## config.mk

```make
export PLATFORM = asap7
export DESIGN_NAME = multi_frequency_counter
export DESIGN_NICKNAME = d
export VERILOG_FILES = /design/src/rtl/multi_frequency_counter.sv
export SDC_FILE = /design/constraint.sdc
export NUM_CORES = 1
export LEC_CHECK = 0
export ABC_AREA = 1
export ABC_CLOCK_PERIOD_IN_PS = 350
export BUFFER_PORTS_ARGS = -buffer_cell BUFx4_ASAP7_75t_R
export CAP_MARGIN = 10
export CORE_ASPECT_RATIO = 0.75
export CORE_MARGIN = 2
export CORE_UTILIZATION = 53
export CORNER = BC
export DETAILED_ROUTE_END_ITERATION = 10
export PLACE_DENSITY = 0.75
export REMOVE_ABC_BUFFERS = 1
export SYNTH_ARGS = -nofsm -noshare
export SYNTH_HDL_FRONTEND = slang
export SYNTH_SLANG_ARGS = --single-unit
export TNS_END_PERCENT = 30
```

## constraint.sdc

```tcl
# times in ps, capacitances in fF
create_clock -name Clk -period 350 [get_ports Clk]
set_input_delay 17.5 -clock Clk [delete_from_list [all_inputs] [get_ports Clk]]
set_output_delay 17.5 -clock Clk [all_outputs]
set_load 5 [all_outputs]
```

## src/rtl/multi_frequency_counter.sv

```systemverilog
// ============================================================================
// multi_frequency_counter
// ----------------------------------------------------------------------------
// Counts rising edges on CHANNELS asynchronous inputs over a common gate
// window of GATE_CYCLES clock cycles.  When a window ends, every channel's
// count is published at the same time on Freq, and Valid pulses for one
// cycle.  Windows follow each other with no gap, so no edge is lost at a
// window boundary.  Dropping Enable discards the window in progress.
//
// Parameters
//   CHANNELS     number of independent input channels (>= 1)
//   CNT_WIDTH    width of each channel counter and result (>= 2)
//   GATE_CYCLES  gate window length in Clk cycles (>= 2)
//   SYNC_STAGES  synchroniser depth per channel (>= 2)
//
// Ports
//   Clk     in   system clock, rising edge
//   Rst_n   in   asynchronous active-low reset
//   Enable  in   1 = run measurement windows, 0 = idle and discard partial window
//   Sig     in   [CHANNELS] asynchronous inputs, bit i = channel i
//   Freq    out  [CHANNELS*CNT_WIDTH] latched counts, channel i at [i*CNT_WIDTH +: CNT_WIDTH]
//   Valid   out  one-cycle strobe on the cycle Freq/Ovf take new values
//   Ovf     out  [CHANNELS] per-channel overflow flag for the latched window
//
// Build option
//   FREQCNT_SATURATE_EN  when defined, counters saturate at all-ones and a
//                        sticky per-channel flag is reported on Ovf.  When
//                        undefined, counters wrap and Ovf is tied low.
// ============================================================================
module multi_frequency_counter #(
    parameter int unsigned CHANNELS    = 4,
    parameter int unsigned CNT_WIDTH   = 32,
    parameter int unsigned GATE_CYCLES = 100000000,
    parameter int unsigned SYNC_STAGES = 2
) (
    input  logic                          Clk,
    input  logic                          Rst_n,
    input  logic                          Enable,
    input  logic [CHANNELS-1:0]           Sig,
    output logic [CHANNELS*CNT_WIDTH-1:0] Freq,
    output logic                          Valid,
    output logic [CHANNELS-1:0]           Ovf
);

    localparam int unsigned     GATE_W    = (GATE_CYCLES > 1) ? $clog2(GATE_CYCLES) : 1;
    localparam logic [GATE_W-1:0] GATE_LAST = GATE_W'(GATE_CYCLES - 1);

    typedef enum logic {
        IDLE,
        COUNT
    } state_t;

    state_t state;
    state_t state_next;

    // ------------------------------------------------------------------------
    // Input synchronisers and rising-edge detectors
    // ------------------------------------------------------------------------
    logic [CHANNELS-1:0] sync_q [SYNC_STAGES];
    logic [CHANNELS-1:0] sync_prev;
    logic [CHANNELS-1:0] edge_det;

    always_ff @(posedge Clk or negedge Rst_n) begin
        if (!Rst_n) begin
            for (int unsigned s = 0; s < SYNC_STAGES; s++) begin
                sync_q[s] <= '0;
            end
            sync_prev <= '0;
        end else begin
            sync_q[0] <= Sig;
            for (int unsigned s = 1; s < SYNC_STAGES; s++) begin
                sync_q[s] <= sync_q[s-1];
            end
            sync_prev <= sync_q[SYNC_STAGES-1];
        end
    end

    assign edge_det = sync_q[SYNC_STAGES-1] & ~sync_prev;

    // ------------------------------------------------------------------------
    // FSM: state register
    // ------------------------------------------------------------------------
    always_ff @(posedge Clk or negedge Rst_n) begin
        if (!Rst_n) begin
            state <= IDLE;
        end else begin
            state <= state_next;
        end
    end

    // ------------------------------------------------------------------------
    // FSM: next-state logic
    // ------------------------------------------------------------------------
    always_comb begin
        state_next = state;
        case (state)
            IDLE:    if (Enable)  state_next = COUNT;
            COUNT:   if (!Enable) state_next = IDLE;
            default: state_next = IDLE;
        endcase
    end

    // ------------------------------------------------------------------------
    // FSM: outputs
    //   at_terminal - last cycle of the window; results are latched here even
    //                 when Enable drops on this same cycle.
    //   advance     - window continues into the next cycle.
    // ------------------------------------------------------------------------
    logic [GATE_W-1:0] gate_cnt;
    logic              at_terminal;
    logic              advance;

    always_comb begin
        at_terminal = 1'b0;
        advance     = 1'b0;
        case (state)
            COUNT: begin
                at_terminal = (gate_cnt == GATE_LAST);
                advance     = Enable && (gate_cnt != GATE_LAST);
            end
            default: begin
                at_terminal = 1'b0;
                advance     = 1'b0;
            end
        endcase
    end

    // ------------------------------------------------------------------------
    // Gate counter: runs 0..GATE_CYCLES-1, returns to 0 at the terminal cycle
    // (next window starts immediately), on abort and while idle.
    // ------------------------------------------------------------------------
    always_ff @(posedge Clk or negedge Rst_n) begin
        if (!Rst_n) begin
            gate_cnt <= '0;
        end else if (advance) begin
            gate_cnt <= gate_cnt + GATE_W'(1);
        end else begin
            gate_cnt <= '0;
        end
    end

    // ------------------------------------------------------------------------
    // Channel counters
    //   cnt_sum is the count including this cycle's edge; it feeds both the
    //   running counter and the terminal-cycle latch so the edge arriving on
    //   the terminal cycle lands in the window being closed.
    // ------------------------------------------------------------------------
    logic [CNT_WIDTH-1:0] cnt     [CHANNELS];
    logic [CNT_WIDTH-1:0] cnt_sum [CHANNELS];

`ifdef FREQCNT_SATURATE_EN
    logic [CHANNELS-1:0] sat_hit;   // increment attempted at all-ones this cycle
    logic [CHANNELS-1:0] sticky;    // saturation seen earlier in this window

    always_comb begin
        sat_hit = '0;
        for (int unsigned i = 0; i < CHANNELS; i++) begin
            if (edge_det[i] && (cnt[i] == '1)) begin
                cnt_sum[i] = cnt[i];
                sat_hit[i] = 1'b1;
            end else begin
                cnt_sum[i] = cnt[i] + CNT_WIDTH'(edge_det[i]);
            end
        end
    end

    always_ff @(posedge Clk or negedge Rst_n) begin
        if (!Rst_n) begin
            sticky <= '0;
        end else if (advance) begin
            sticky <= sticky | sat_hit;
        end else begin
            sticky <= '0;
        end
    end

    always_ff @(posedge Clk or negedge Rst_n) begin
        if (!Rst_n) begin
            Ovf <= '0;
        end else if (at_terminal) begin
            Ovf <= sticky | sat_hit;
        end
    end
`else
    always_comb begin
        for (int unsigned i = 0; i < CHANNELS; i++) begin
            cnt_sum[i] = cnt[i] + CNT_WIDTH'(edge_det[i]);
        end
    end

    assign Ovf = '0;
`endif

    always_ff @(posedge Clk or negedge Rst_n) begin
        if (!Rst_n) begin
            for (int unsigned i = 0; i < CHANNELS; i++) begin
                cnt[i] <= '0;
            end
        end else begin
            for (int unsigned i = 0; i < CHANNELS; i++) begin
                cnt[i] <= advance ? cnt_sum[i] : '0;
            end
        end
    end

    // ------------------------------------------------------------------------
    // Result latch and Valid strobe
    // ------------------------------------------------------------------------
    always_ff @(posedge Clk or negedge Rst_n) begin
        if (!Rst_n) begin
            Freq  <= '0;
            Valid <= 1'b0;
        end else begin
            Valid <= at_terminal;
            if (at_terminal) begin
                for (int unsigned i = 0; i < CHANNELS; i++) begin
                    Freq[i*CNT_WIDTH +: CNT_WIDTH] <= cnt_sum[i];
                end
            end
        end
    end

endmodule

```

==> flow_summary.ini, run 1 <==
[setup_path]
cp.required_ps = 400
crit_path_frequent_cell = NAND2x1
crit_path_end_kind = register
slowest_stage = DFFASRHQNx1
reg2reg_slack_ps = 52
max_stage_delay_ps = 50
path_buf_inv = 2
criticalPathCategory = register to register
path_max_fanout = 21
cp.arrival_ps = 348
start_kind = register
critPathTopFamily = simple AND/OR/NAND/NOR gates
path_cells = NOR2x1, NAND2x2, NOR2x2, NAND3x2, NOR3x2, INVx2, BUFx6f, NAND2x1, NAND2x1

[floorplanning]
placementRows = 69
die_width_um = 29.08
die_area_um2 = 663.4
die_y_um = 22.81
start_util = 0.5370
ioPinCount = 140
core_um2 = 465.8

[synthesis]
synth_top_cells_by_count = 308 x NOR2x1, 305 x NAND2x1, 297 x DFFASRHQNx1
synth_top_cell_by_area = DFFASRHQNx1
synth-seq-area-share = 0.4502
postSynth.asyncResetShare = 1.000
ys_seq_elements = 297
synth_area_leaders = DFFASRHQNx1 45%, NOR2x1 11%, NAND2x1 11%
ys_warn_count = 1
synth_top_flop_cell = DFFASRHQNx1
syn_avg_cell_area_um2 = 0.1404
synth_most_common_cell = NOR2x1
netlist.area_leader.share = 0.4502
ys_types = 28
synthesis.area_um2 = 250.1
synthCells = 1782

[global_routing]
grt_util_all_layers = 0.08712
grt_pass1_vias = 14633
grt_pass1_wl_um = 7745
grt_max_degree = 69
grt_overflow_total = 0

[clock_tree]
cts_sinks = 297
cts.clk_slew.worst_paths_ps = 18
clk_root_buffer_cell = BUFx8
cts_inserted_buffers = 16
htree_levels = 1
cts_buffer_depth = 3
cts.repair.resized = 0
cts_tree = done
cts_setup_buffers = 0
insertion_delay_ps = 68

[sta]
report.final.setup_viol = 0
drv_slew = 0
period_needed_ps = 298.0
slew_headroom = 0.1539
hold_viol_final = 0
skew_ps = 9.093
worstMarginPinSlew_ps = 270.7
tns_ps = 0
max_freq_mhz = 3356
rsz0062_at_grt = no
fin_crit_sh = 0.8514

[power_and_ir_drop]
switchingPower_uw = 544.9
netSwitchingFraction = 0.3162
clkPwrFrac = 0.528
power.density_nw_per_um2 = 6014
p_leak_nw = 133.1
p_seq_frac = 0.411
internal_power_mw = 1.178
power_mw = 1.723
peakVddDrop_mv = 4.033
combPwrFrac = 0.061

[finish]
synthToLayoutAreaGrowth_pct = 14.59
antennaDiodeCount = 0
fin_nets = 2227
utilization = 0.6153
drive_gt1_frac = 0.1848
fill_cells = 2478

[routing]
drt_wl_total_um = 4828
first_pass_iters = 4
route.detailed.wl_per_inst_um = 2.039
drc = 0
viasPerCell = 6.766
drt_iter0_drc = 423
antenna_left = 0
vias = 16022

[placement]
place.gp.congestion = 0.5733
portBuffers = 135
hpwlAfterDp_um = 3651

[run_status]
status = completed

[min_path]
hold_class = primary input to register

[job]
maxCapViolations = 0
[registers in the layout (all words and copies together) (netlist names)]
signal / count
Freq: 128
cnt: 128
gate_cnt: 27
sync_q: 8
sync_prev: 4
Valid: 1
state: 1
[worst register-to-register path, stage by stage (launching register included)]
cell	delay, ps
DFFASRHQNx1	50
NOR2x1	18
NAND2x2	20
NOR2x2	25
NAND3x2	25
NOR3x2	33
INVx2	41
BUFx6f	27
NAND2x1	34
NAND2x1	10
[cells in the final DEF, fill, tap and decap left out, types with 30 or more instances in the layout]
| cell type | count |
|---|---|
| BUFx4 | 134 |
| BUFx2 | 30 |
| OAI21x1 | 155 |
| NAND3x1 | 40 |
| AND3x1 | 77 |
| XNOR2x2 | 30 |
| TIEHIx1 | 297 |
| XOR2x2 | 71 |
| INVx1 | 255 |
| AOI21x1 | 39 |
| DFFASRHQNx1 | 297 |
| NOR2x1 | 308 |
| AND2x2 | 62 |
| NAND2x1 | 304 |
[worst paths after layout]
path,start,endpoint,cells past startpoint
min in group asynchronous,Rst_n,cnt[100],5
hold reg to reg,sync_q[4],sync_q[0],1
max in group asynchronous,Rst_n,Freq[122],5
setup / recovery,gate_cnt[0],Freq[116],9
hold / removal,Sig[3],sync_q[7],5
setup reg to reg,gate_cnt[0],Freq[116],9
[power by group through the flow]
stage / Clock (mW) / Combinational (mW) / Sequential [mW]
3_5_place_dp: 0 / 0.0972 / 0.728
2_1_floorplan: 0 / 0.0539 / 0.732
5_1_grt: 0.955 / 0.113 / 0.708
4_1_cts: 0.919 / 0.104 / 0.710
3_3_place_gp: 0 / 0.0968 / 0.728
6_report: 0.910 / 0.105 / 0.708
[metal layers]
layer | vias to the layer above | wire [um] | track usage
M2 | 9081 | 1991 | 0.2255
M6 | 0 | 0 | 0
M5 | 0 | 98 | 0.01093
M3 | 838 | 2278 | 0.1691
M1 | 5996 | - | -
M4 | 107 | 460 | 0.02052
M7 | - | 0 | 0
[repair_timing]
item                                    4_1_cts  5_1_grt
hold buffers                                 28        0
hold endpoints to repair                    100        0
endpoints found under the setup margin        0        0
[stage by stage]
step	area (um^2)	hold WS (ps)	cells	setup WS, ps
3_5_place_dp	278.2	22.37	2312	63.36
6_report	286.6	1.102	2368	52.02
5_1_grt	286.6	1.945	2368	39.75
4_1_cts	286.6	0.8500	2368	54.21
3_3_place_gp	278.2	22.79	2312	66.86
2_1_floorplan	257.9	0.5965	2017	-340.8
[cell families after synthesis]
logic type / synth area share
buf+inv: 0.06587
compound gates: 0.1021
flops: 0.4502
other cells: 0.0003498
simple gates: 0.3168
xor+xnor: 0.06477
[final cells by class]
class / count / area, um^2 / area share
flip-flops and latches: 297 / 112.6 / 0.3929
clock inverters: 7 / 0.8165 / 0.002849
multi-input cells: 1163 / 121.0 / 0.4223
clock buffers: 21 / 5.570 / 0.01943
inverters: 256 / 11.21 / 0.03912
well taps: 138 / 4.024 / 0.01404
repair buffers: 185 / 18.20 / 0.06349
tie cells: 301 / 13.17 / 0.04594
(Power assumes the default switching activity.)
==> run 2: changes to the inputs <==
- ABC_AREA: 1 -> 0
- PLACE_DENSITY: 0.75 -> 0.76
==> run 2 against run 1 <==
Net effect:
- total power down 2.3%
- area after synthesis decreased by 17%
- sequential power hardly changed
- setup slack worse by 3.7 ps
- utilization increased by 1.6 points
- sequential share of layout area rose by 6.6 points
- critical path depth fell by 2
- hold slack improved by 1.0 ps
- clock skew decreased by 2.2 ps
- routed wire length decreased by 21%
- register-to-register slack got worse by 4 ps
==> flow_summary.ini, run 2 <==
[routing]
antenna_left = 0
viasPerCell = 6.938
drt_iter0_drc = 311
drt_wl_total_um = 3816
vias = 13086
drc = 0
first_pass_iters = 4
route.detailed.wl_per_inst_um = 2.023

[finish]
layout_common_cells = 297 x DFFASRHQNx1, 297 x TIEHIx1, 151 x INVx1, 147 x AND2x2, 135 x NAND2x1
fin_cells = 1886
largest_registers = Freq: 128 flops, cnt: 128 flops, gate_cnt: 27 flops
utilization = 0.6311
drive_gt1_frac = 0.3568
synthToLayoutAreaGrowth_pct = 17.45
fin_nets = 1759
design_area_um2 = 245.2
antennaDiodeCount = 0

[global_routing]
grt_max_degree = 80
grt_util_all_layers = 0.08006
grt_overflow_total = 0
grt_pass1_wl_um = 6231
grt_pass1_vias = 11782

[sta]
worstMarginPinSlew_ps = 227.9
whs_ps = 2.136
report.final.setup_viol = 0
hold_viol_final = 0
skew_ps = 6.938
drv_slew = 0
rsz0062_at_grt = no
fin_crit_sh = 0.8621
period_needed_ps = 301.7
max_freq_mhz = 3314
slew_headroom = 0.2877

[synthesis]
synth_top_cells_by_count = 297 x DFFASRHQNx1, 151 x INVx1, 147 x AND2x2
synth_area_leaders = DFFASRHQNx1 54%, XOR2x2 7.5%, AND2x2 6.2%
synthesis.area_um2 = 208.8
syn_avg_cell_area_um2 = 0.1585
synthCells = 1317
ys_types = 31
ys_seq_elements = 297
ys_warn_count = 1
postSynth.asyncResetShare = 1.000
synth-seq-area-share = 0.5393
synth_top_flop_cell = DFFASRHQNx1
netlist.area_leader.share = 0.5393
synth_most_common_cell = DFFASRHQNx1
synth_top_cell_by_area = DFFASRHQNx1

[setup_path]
path_max_fanout = 58
ff2ff_path_depth = 7
crit_path_end_kind = register
timing.rr.start = gate_cnt[15]
start_kind = register
reg2reg_to = cnt[77]
cp.arrival_ps = 359
reg2reg_slack_ps = 48
criticalPathCategory = register to register
cp.required_ps = 407

[job]
maxCapViolations = 0

[floorplanning]
die_y_um = 21.19
start_util = 0.5373
ioPinCount = 140
die_area_um2 = 570.3
die_width_um = 26.92
core_um2 = 388.5
placementRows = 63

[placement]
place.gp.congestion = 0.5688
portBuffers = 135
hpwlAfterDp_um = 2740
dp.cells = 1836
place_area_um2 = 237.4

[min_path]
hold_end = sync_q[7]
min_delay_path_depth = 5
hold_class = primary input to register
hold_start = Sig[3]

[clock_tree]
cts_inserted_buffers = 16
htree_levels = 1
insertion_delay_ps = 66
cts.hold.buffers_added = 24
cts_sinks = 297
clk_root_buffer_cell = BUFx8
cts_tree = done
cts_setup_buffers = 0
cts.clk_slew.worst_paths_ps = 18
cts_buffer_depth = 3

[power_and_ir_drop]
power.density_nw_per_um2 = 6869
peakVddDrop_mv = 4.337
p_leak_nw = 122.8

[run_status]
status = completed
## run 2: changes by cell type after synthesis, moves of 60 or more
| cell | previous run | this run |
|---|---|---|
| INVx1 | 255 | 151 |
| OAI21x1 | 155 | 18 |
| NOR2x1 | 308 | 25 |
| NAND2x1 | 305 | 135 |
| OR4x1 | 5 | 67 |
| AND3x1 | 77 | 17 |
| OA21x2 | 25 | 123 |
| AND2x2 | 62 | 147 |
## run 2: worst max-delay path by stage
| stage | slack [ps] | to | start |
|---|---|---|---|
| floorplan | -361 | Freq[19] | gate_cnt[0] |
| global placement | 70 | Freq[30] | cnt[99] |
| detailed placement | 67 | Freq[31] | cnt[99] |
| CTS | 62 | Freq[94] | gate_cnt[0] |
| global route | 46 | cnt[85] | gate_cnt[15] |
| finish | 48 | cnt[77] | gate_cnt[15] |
## run 2: report_power, final
| part | leakage (nW) | switching (mW) | internal, mW |
|---|---|---|---|
| clock network | 5.74 | 0.430 | 0.455 |
| registers | 29.7 | 0.00375 | 0.706 |
| logic | 87.3 | 0.0744 | 0.0155 |
## run 2: kinds of logic (layout without fill, tap and decap cells)
family,after synthesis,after routing,share of synthesized area
compound gates,150,150,0.07564
xor+xnor,121,121,0.09296
buf+inv,211,355,0.05266
flops,297,297,0.5393
other cells,2,301,0.0004191
simple gates,536,536,0.2390
## run 2: routing by layer
layer  wire, um  vias up  GRT usage
M4          362      112    0.01946
M6            0        0          0
M2         1561     7391     0.2098
M5           83        0    0.01097
M1            -     4842          -
M7            0        -          0
M3         1809      741     0.1526
## run 2: worst max-delay path, cell delays in order (launching register included)
cell	delay, ps
DFFASRHQNx1	61
NOR3x1	17
AND5x1	31
AND5x1	29
AND3x1	30
NOR3x2	29
BUFx6f	27
AND2x2	35
## run 2: area by class of cell
| cell class | count | area (um^2) |
|---|---|---|
| Multi-Input combinational cell | 807 | 85.23 |
| Fill cell | 1964 | 143.4 |
| Timing Repair Buffer | 178 | 17.98 |
| Sequential cell | 297 | 112.6 |
| Tie cell | 301 | 13.17 |
| Tap cell | 126 | 3.674 |
| Clock inverter | 3 | 0.2333 |
| Clock buffer | 23 | 5.715 |
| Inverter | 151 | 6.605 |
## run 2: metrics by stage
stage	setup TNS [ps]	worst slack [ps]	power [mW]
final	0	48.27	1.684
after global routing	0	46.09	1.735
after CTS	0	62.07	1.693
after detailed placement	0	66.90	0.8109
after global placement	0	69.86	0.8105
after floorplan	-57439	-361.1	0.7748
==> run 3: changes to the inputs <==
- ABC_CLOCK_PERIOD_IN_PS: 350 -> 250
- PLACE_DENSITY: 0.76 -> 0.79
- clock period: 350 -> 250 ps (I/O delays scaled with it)
==> run 3 against run 2 <==
Net effect:
- the run now ends with setup timing unresolved
- critical path type unchanged
- largest power group unchanged
- sequential cell count unchanged
- largest cell class unchanged
- total power up 44%
- die area unchanged
- cell count up 7.2%
- first-iteration DRC count down 4.2%
- routed wire length up 6.2%
- highest routed layer unchanged
- combinational power up 56%
- non-clock buffer count up 133
- critical endpoint is now gate_cnt[22]
- hold slack better by 0.86 ps
==> flow_summary.ini, run 3 (synthesis results as in run 2) <==
[min_path]
hold_class = primary input to register
min_delay_path_depth = 5
hold_start = Enable
hold_end = state

[setup_path]
timing.rr.start = gate_cnt[6]
max_stage_delay_ps = 45
slowest_stage = DFFASRHQNx1
path_cells = OR4x1, OR4x2, BUFx6f, OR5x1, OR2x2, XOR2x2, AND2x2
cp.required_ps = 300
path_max_fanout = 5
cp.arrival_ps = 305
ff2ff_path_depth = 7
reg2reg_to = gate_cnt[22]
start_kind = register
crit_path_end_kind = register
reg2reg_slack_ps = -5
criticalPathCategory = register to register

[sta]
worstMarginPinSlew_ps = 260.2
report.final.setup_viol = 1
period_needed_ps = 254.7
drv_slew = 0
layout_setup_ws_ps = -4.707
slew_headroom = 0.1870
skew_ps = 6.441
tns_ps = -4.707
rsz0062_at_grt = yes
fin_crit_sh = 1.019
hold_viol_final = 0
max_freq_mhz = 3926
whs_ps = 2.997

[placement]
place.gp.congestion = 0.5904
portBuffers = 135
hpwlAfterDp_um = 2979

[clock_tree]
insertion_delay_ps = 65
htree_levels = 1
cts_tree = done
cts_sinks = 297
cts_inserted_buffers = 16
cts_buffer_depth = 3
clk_root_buffer_cell = BUFx8
cts.clk_slew.worst_paths_ps = 16

[finish]
synthToLayoutAreaGrowth_pct = 23.70
fin_nets = 1892
largest_registers = Freq: 128 flops, cnt: 128 flops, gate_cnt: 27 flops
antennaDiodeCount = 0
drive_gt1_frac = 0.4042
layout_common_cells = 297 x DFFASRHQNx1, 297 x TIEHIx1, 151 x INVx1, 147 x AND2x2, 135 x NAND2x1

[run_status]
status = finished with violations
violations = setup timing

[routing]
drt-m2-wl_um = 1520
drc = 0
first_pass_iters = 4
drt_wl_total_um = 4053
viasPerCell = 6.873
dr_wl_m3_um = 1983
wl_m4_um = 447
route.detailed.wl_per_inst_um = 2.005
drt_iter0_drc = 298
vias = 13890
antenna_left = 0

[global_routing]
grt_pass1_wl_um = 6491
grt_overflow_total = 0
grt_pass1_vias = 12510
grt_max_degree = 62
grt_util_all_layers = 0.08340

[floorplanning]
die_area_um2 = 570.3
start_util = 0.5373
placementRows = 63
die_y_um = 21.19
core_um2 = 388.5
ioPinCount = 140
die_width_um = 26.92

[power_and_ir_drop]
internal_power_mw = 1.689
clkPwrFrac = 0.532
peakVddDrop_mv = 6.645
power.density_nw_per_um2 = 9366
p_leak_nw = 144.5
p_seq_frac = 0.410
netSwitchingFraction = 0.3018
switchingPower_uw = 729.8
combPwrFrac = 0.058

[job]
maxCapViolations = 0
-- run 3: changes by cell type in the layout (fill, tap and decap cells not counted), sizes merged --
cell,delta
BUF,+133
INV,+2
-- run 3: what timing repair did --
item                                   CTS  global route
hold buffers                            28             0
setup endpoints to repair               38           164
resized for setup                        2             8
pin swaps                                5            23
setup buffers                            4            16
endpoints found under the hold margin   70             0
-- run 3: area by class of cell --
cell class	count	area, um^2
clock inverters	5	0.4082
clock buffers	23	5.963
repair buffers	311	30.44
inverters	151	6.605
flip-flops and latches	297	112.6
well taps	126	3.674
fillers	1903	130.3
multi-input cells	807	85.38
tie cells	301	13.17
-- run 3: worst max path at each step --
stage,from,end,slack [ps]
global placement,cnt[43],Freq[95],-0.9
CTS,gate_cnt[16],cnt[21],0.3
detailed placement,cnt[43],Freq[95],-3
finish,gate_cnt[6],gate_cnt[22],-5
global route,gate_cnt[6],gate_cnt[22],-6
floorplan,gate_cnt[0],Freq[19],-461
-- run 3: routing by layer --
layer	global-route usage	part of all wire
M7	0	0
M6	0	0
M5	0.01298	0.025
M4	0.02033	0.11
M3	0.1654	0.49
M2	0.2091	0.38
-- run 3: power groups by stage --
stage / clock (mW) / combinational (mW) / sequential, mW
finish: 1.29 / 0.140 / 0.991
global route: 1.35 / 0.150 / 0.989
CTS: 1.30 / 0.135 / 0.993
detailed placement: 0 / 0.125 / 1.02
global placement: 0 / 0.125 / 1.02
floorplan: 0 / 0.0659 / 1.02
-- run 3: per-stage QoR --
stage                     cells  instance area, um^2  setup slack (ps)  utilization  power (mW)
after CTS                  2005                256.1            0.2998       0.6590       2.426
final                      2021                258.2            -4.707       0.6646       2.419
after floorplan            1556                217.4            -461.1            -       1.085
after global placement     1945                247.3           -0.8936       0.6364       1.142
after detailed placement   1945                247.3            -3.040       0.6364       1.143
after global routing       2021                258.2            -5.617       0.6646       2.490
-- run 3: critical path, delay by kind of cell (launching register included) --
kind          cells  cell delay [ps]
xor+xnor          1               24
buf+inv           1               16
flops             1               45
simple gates      5              153
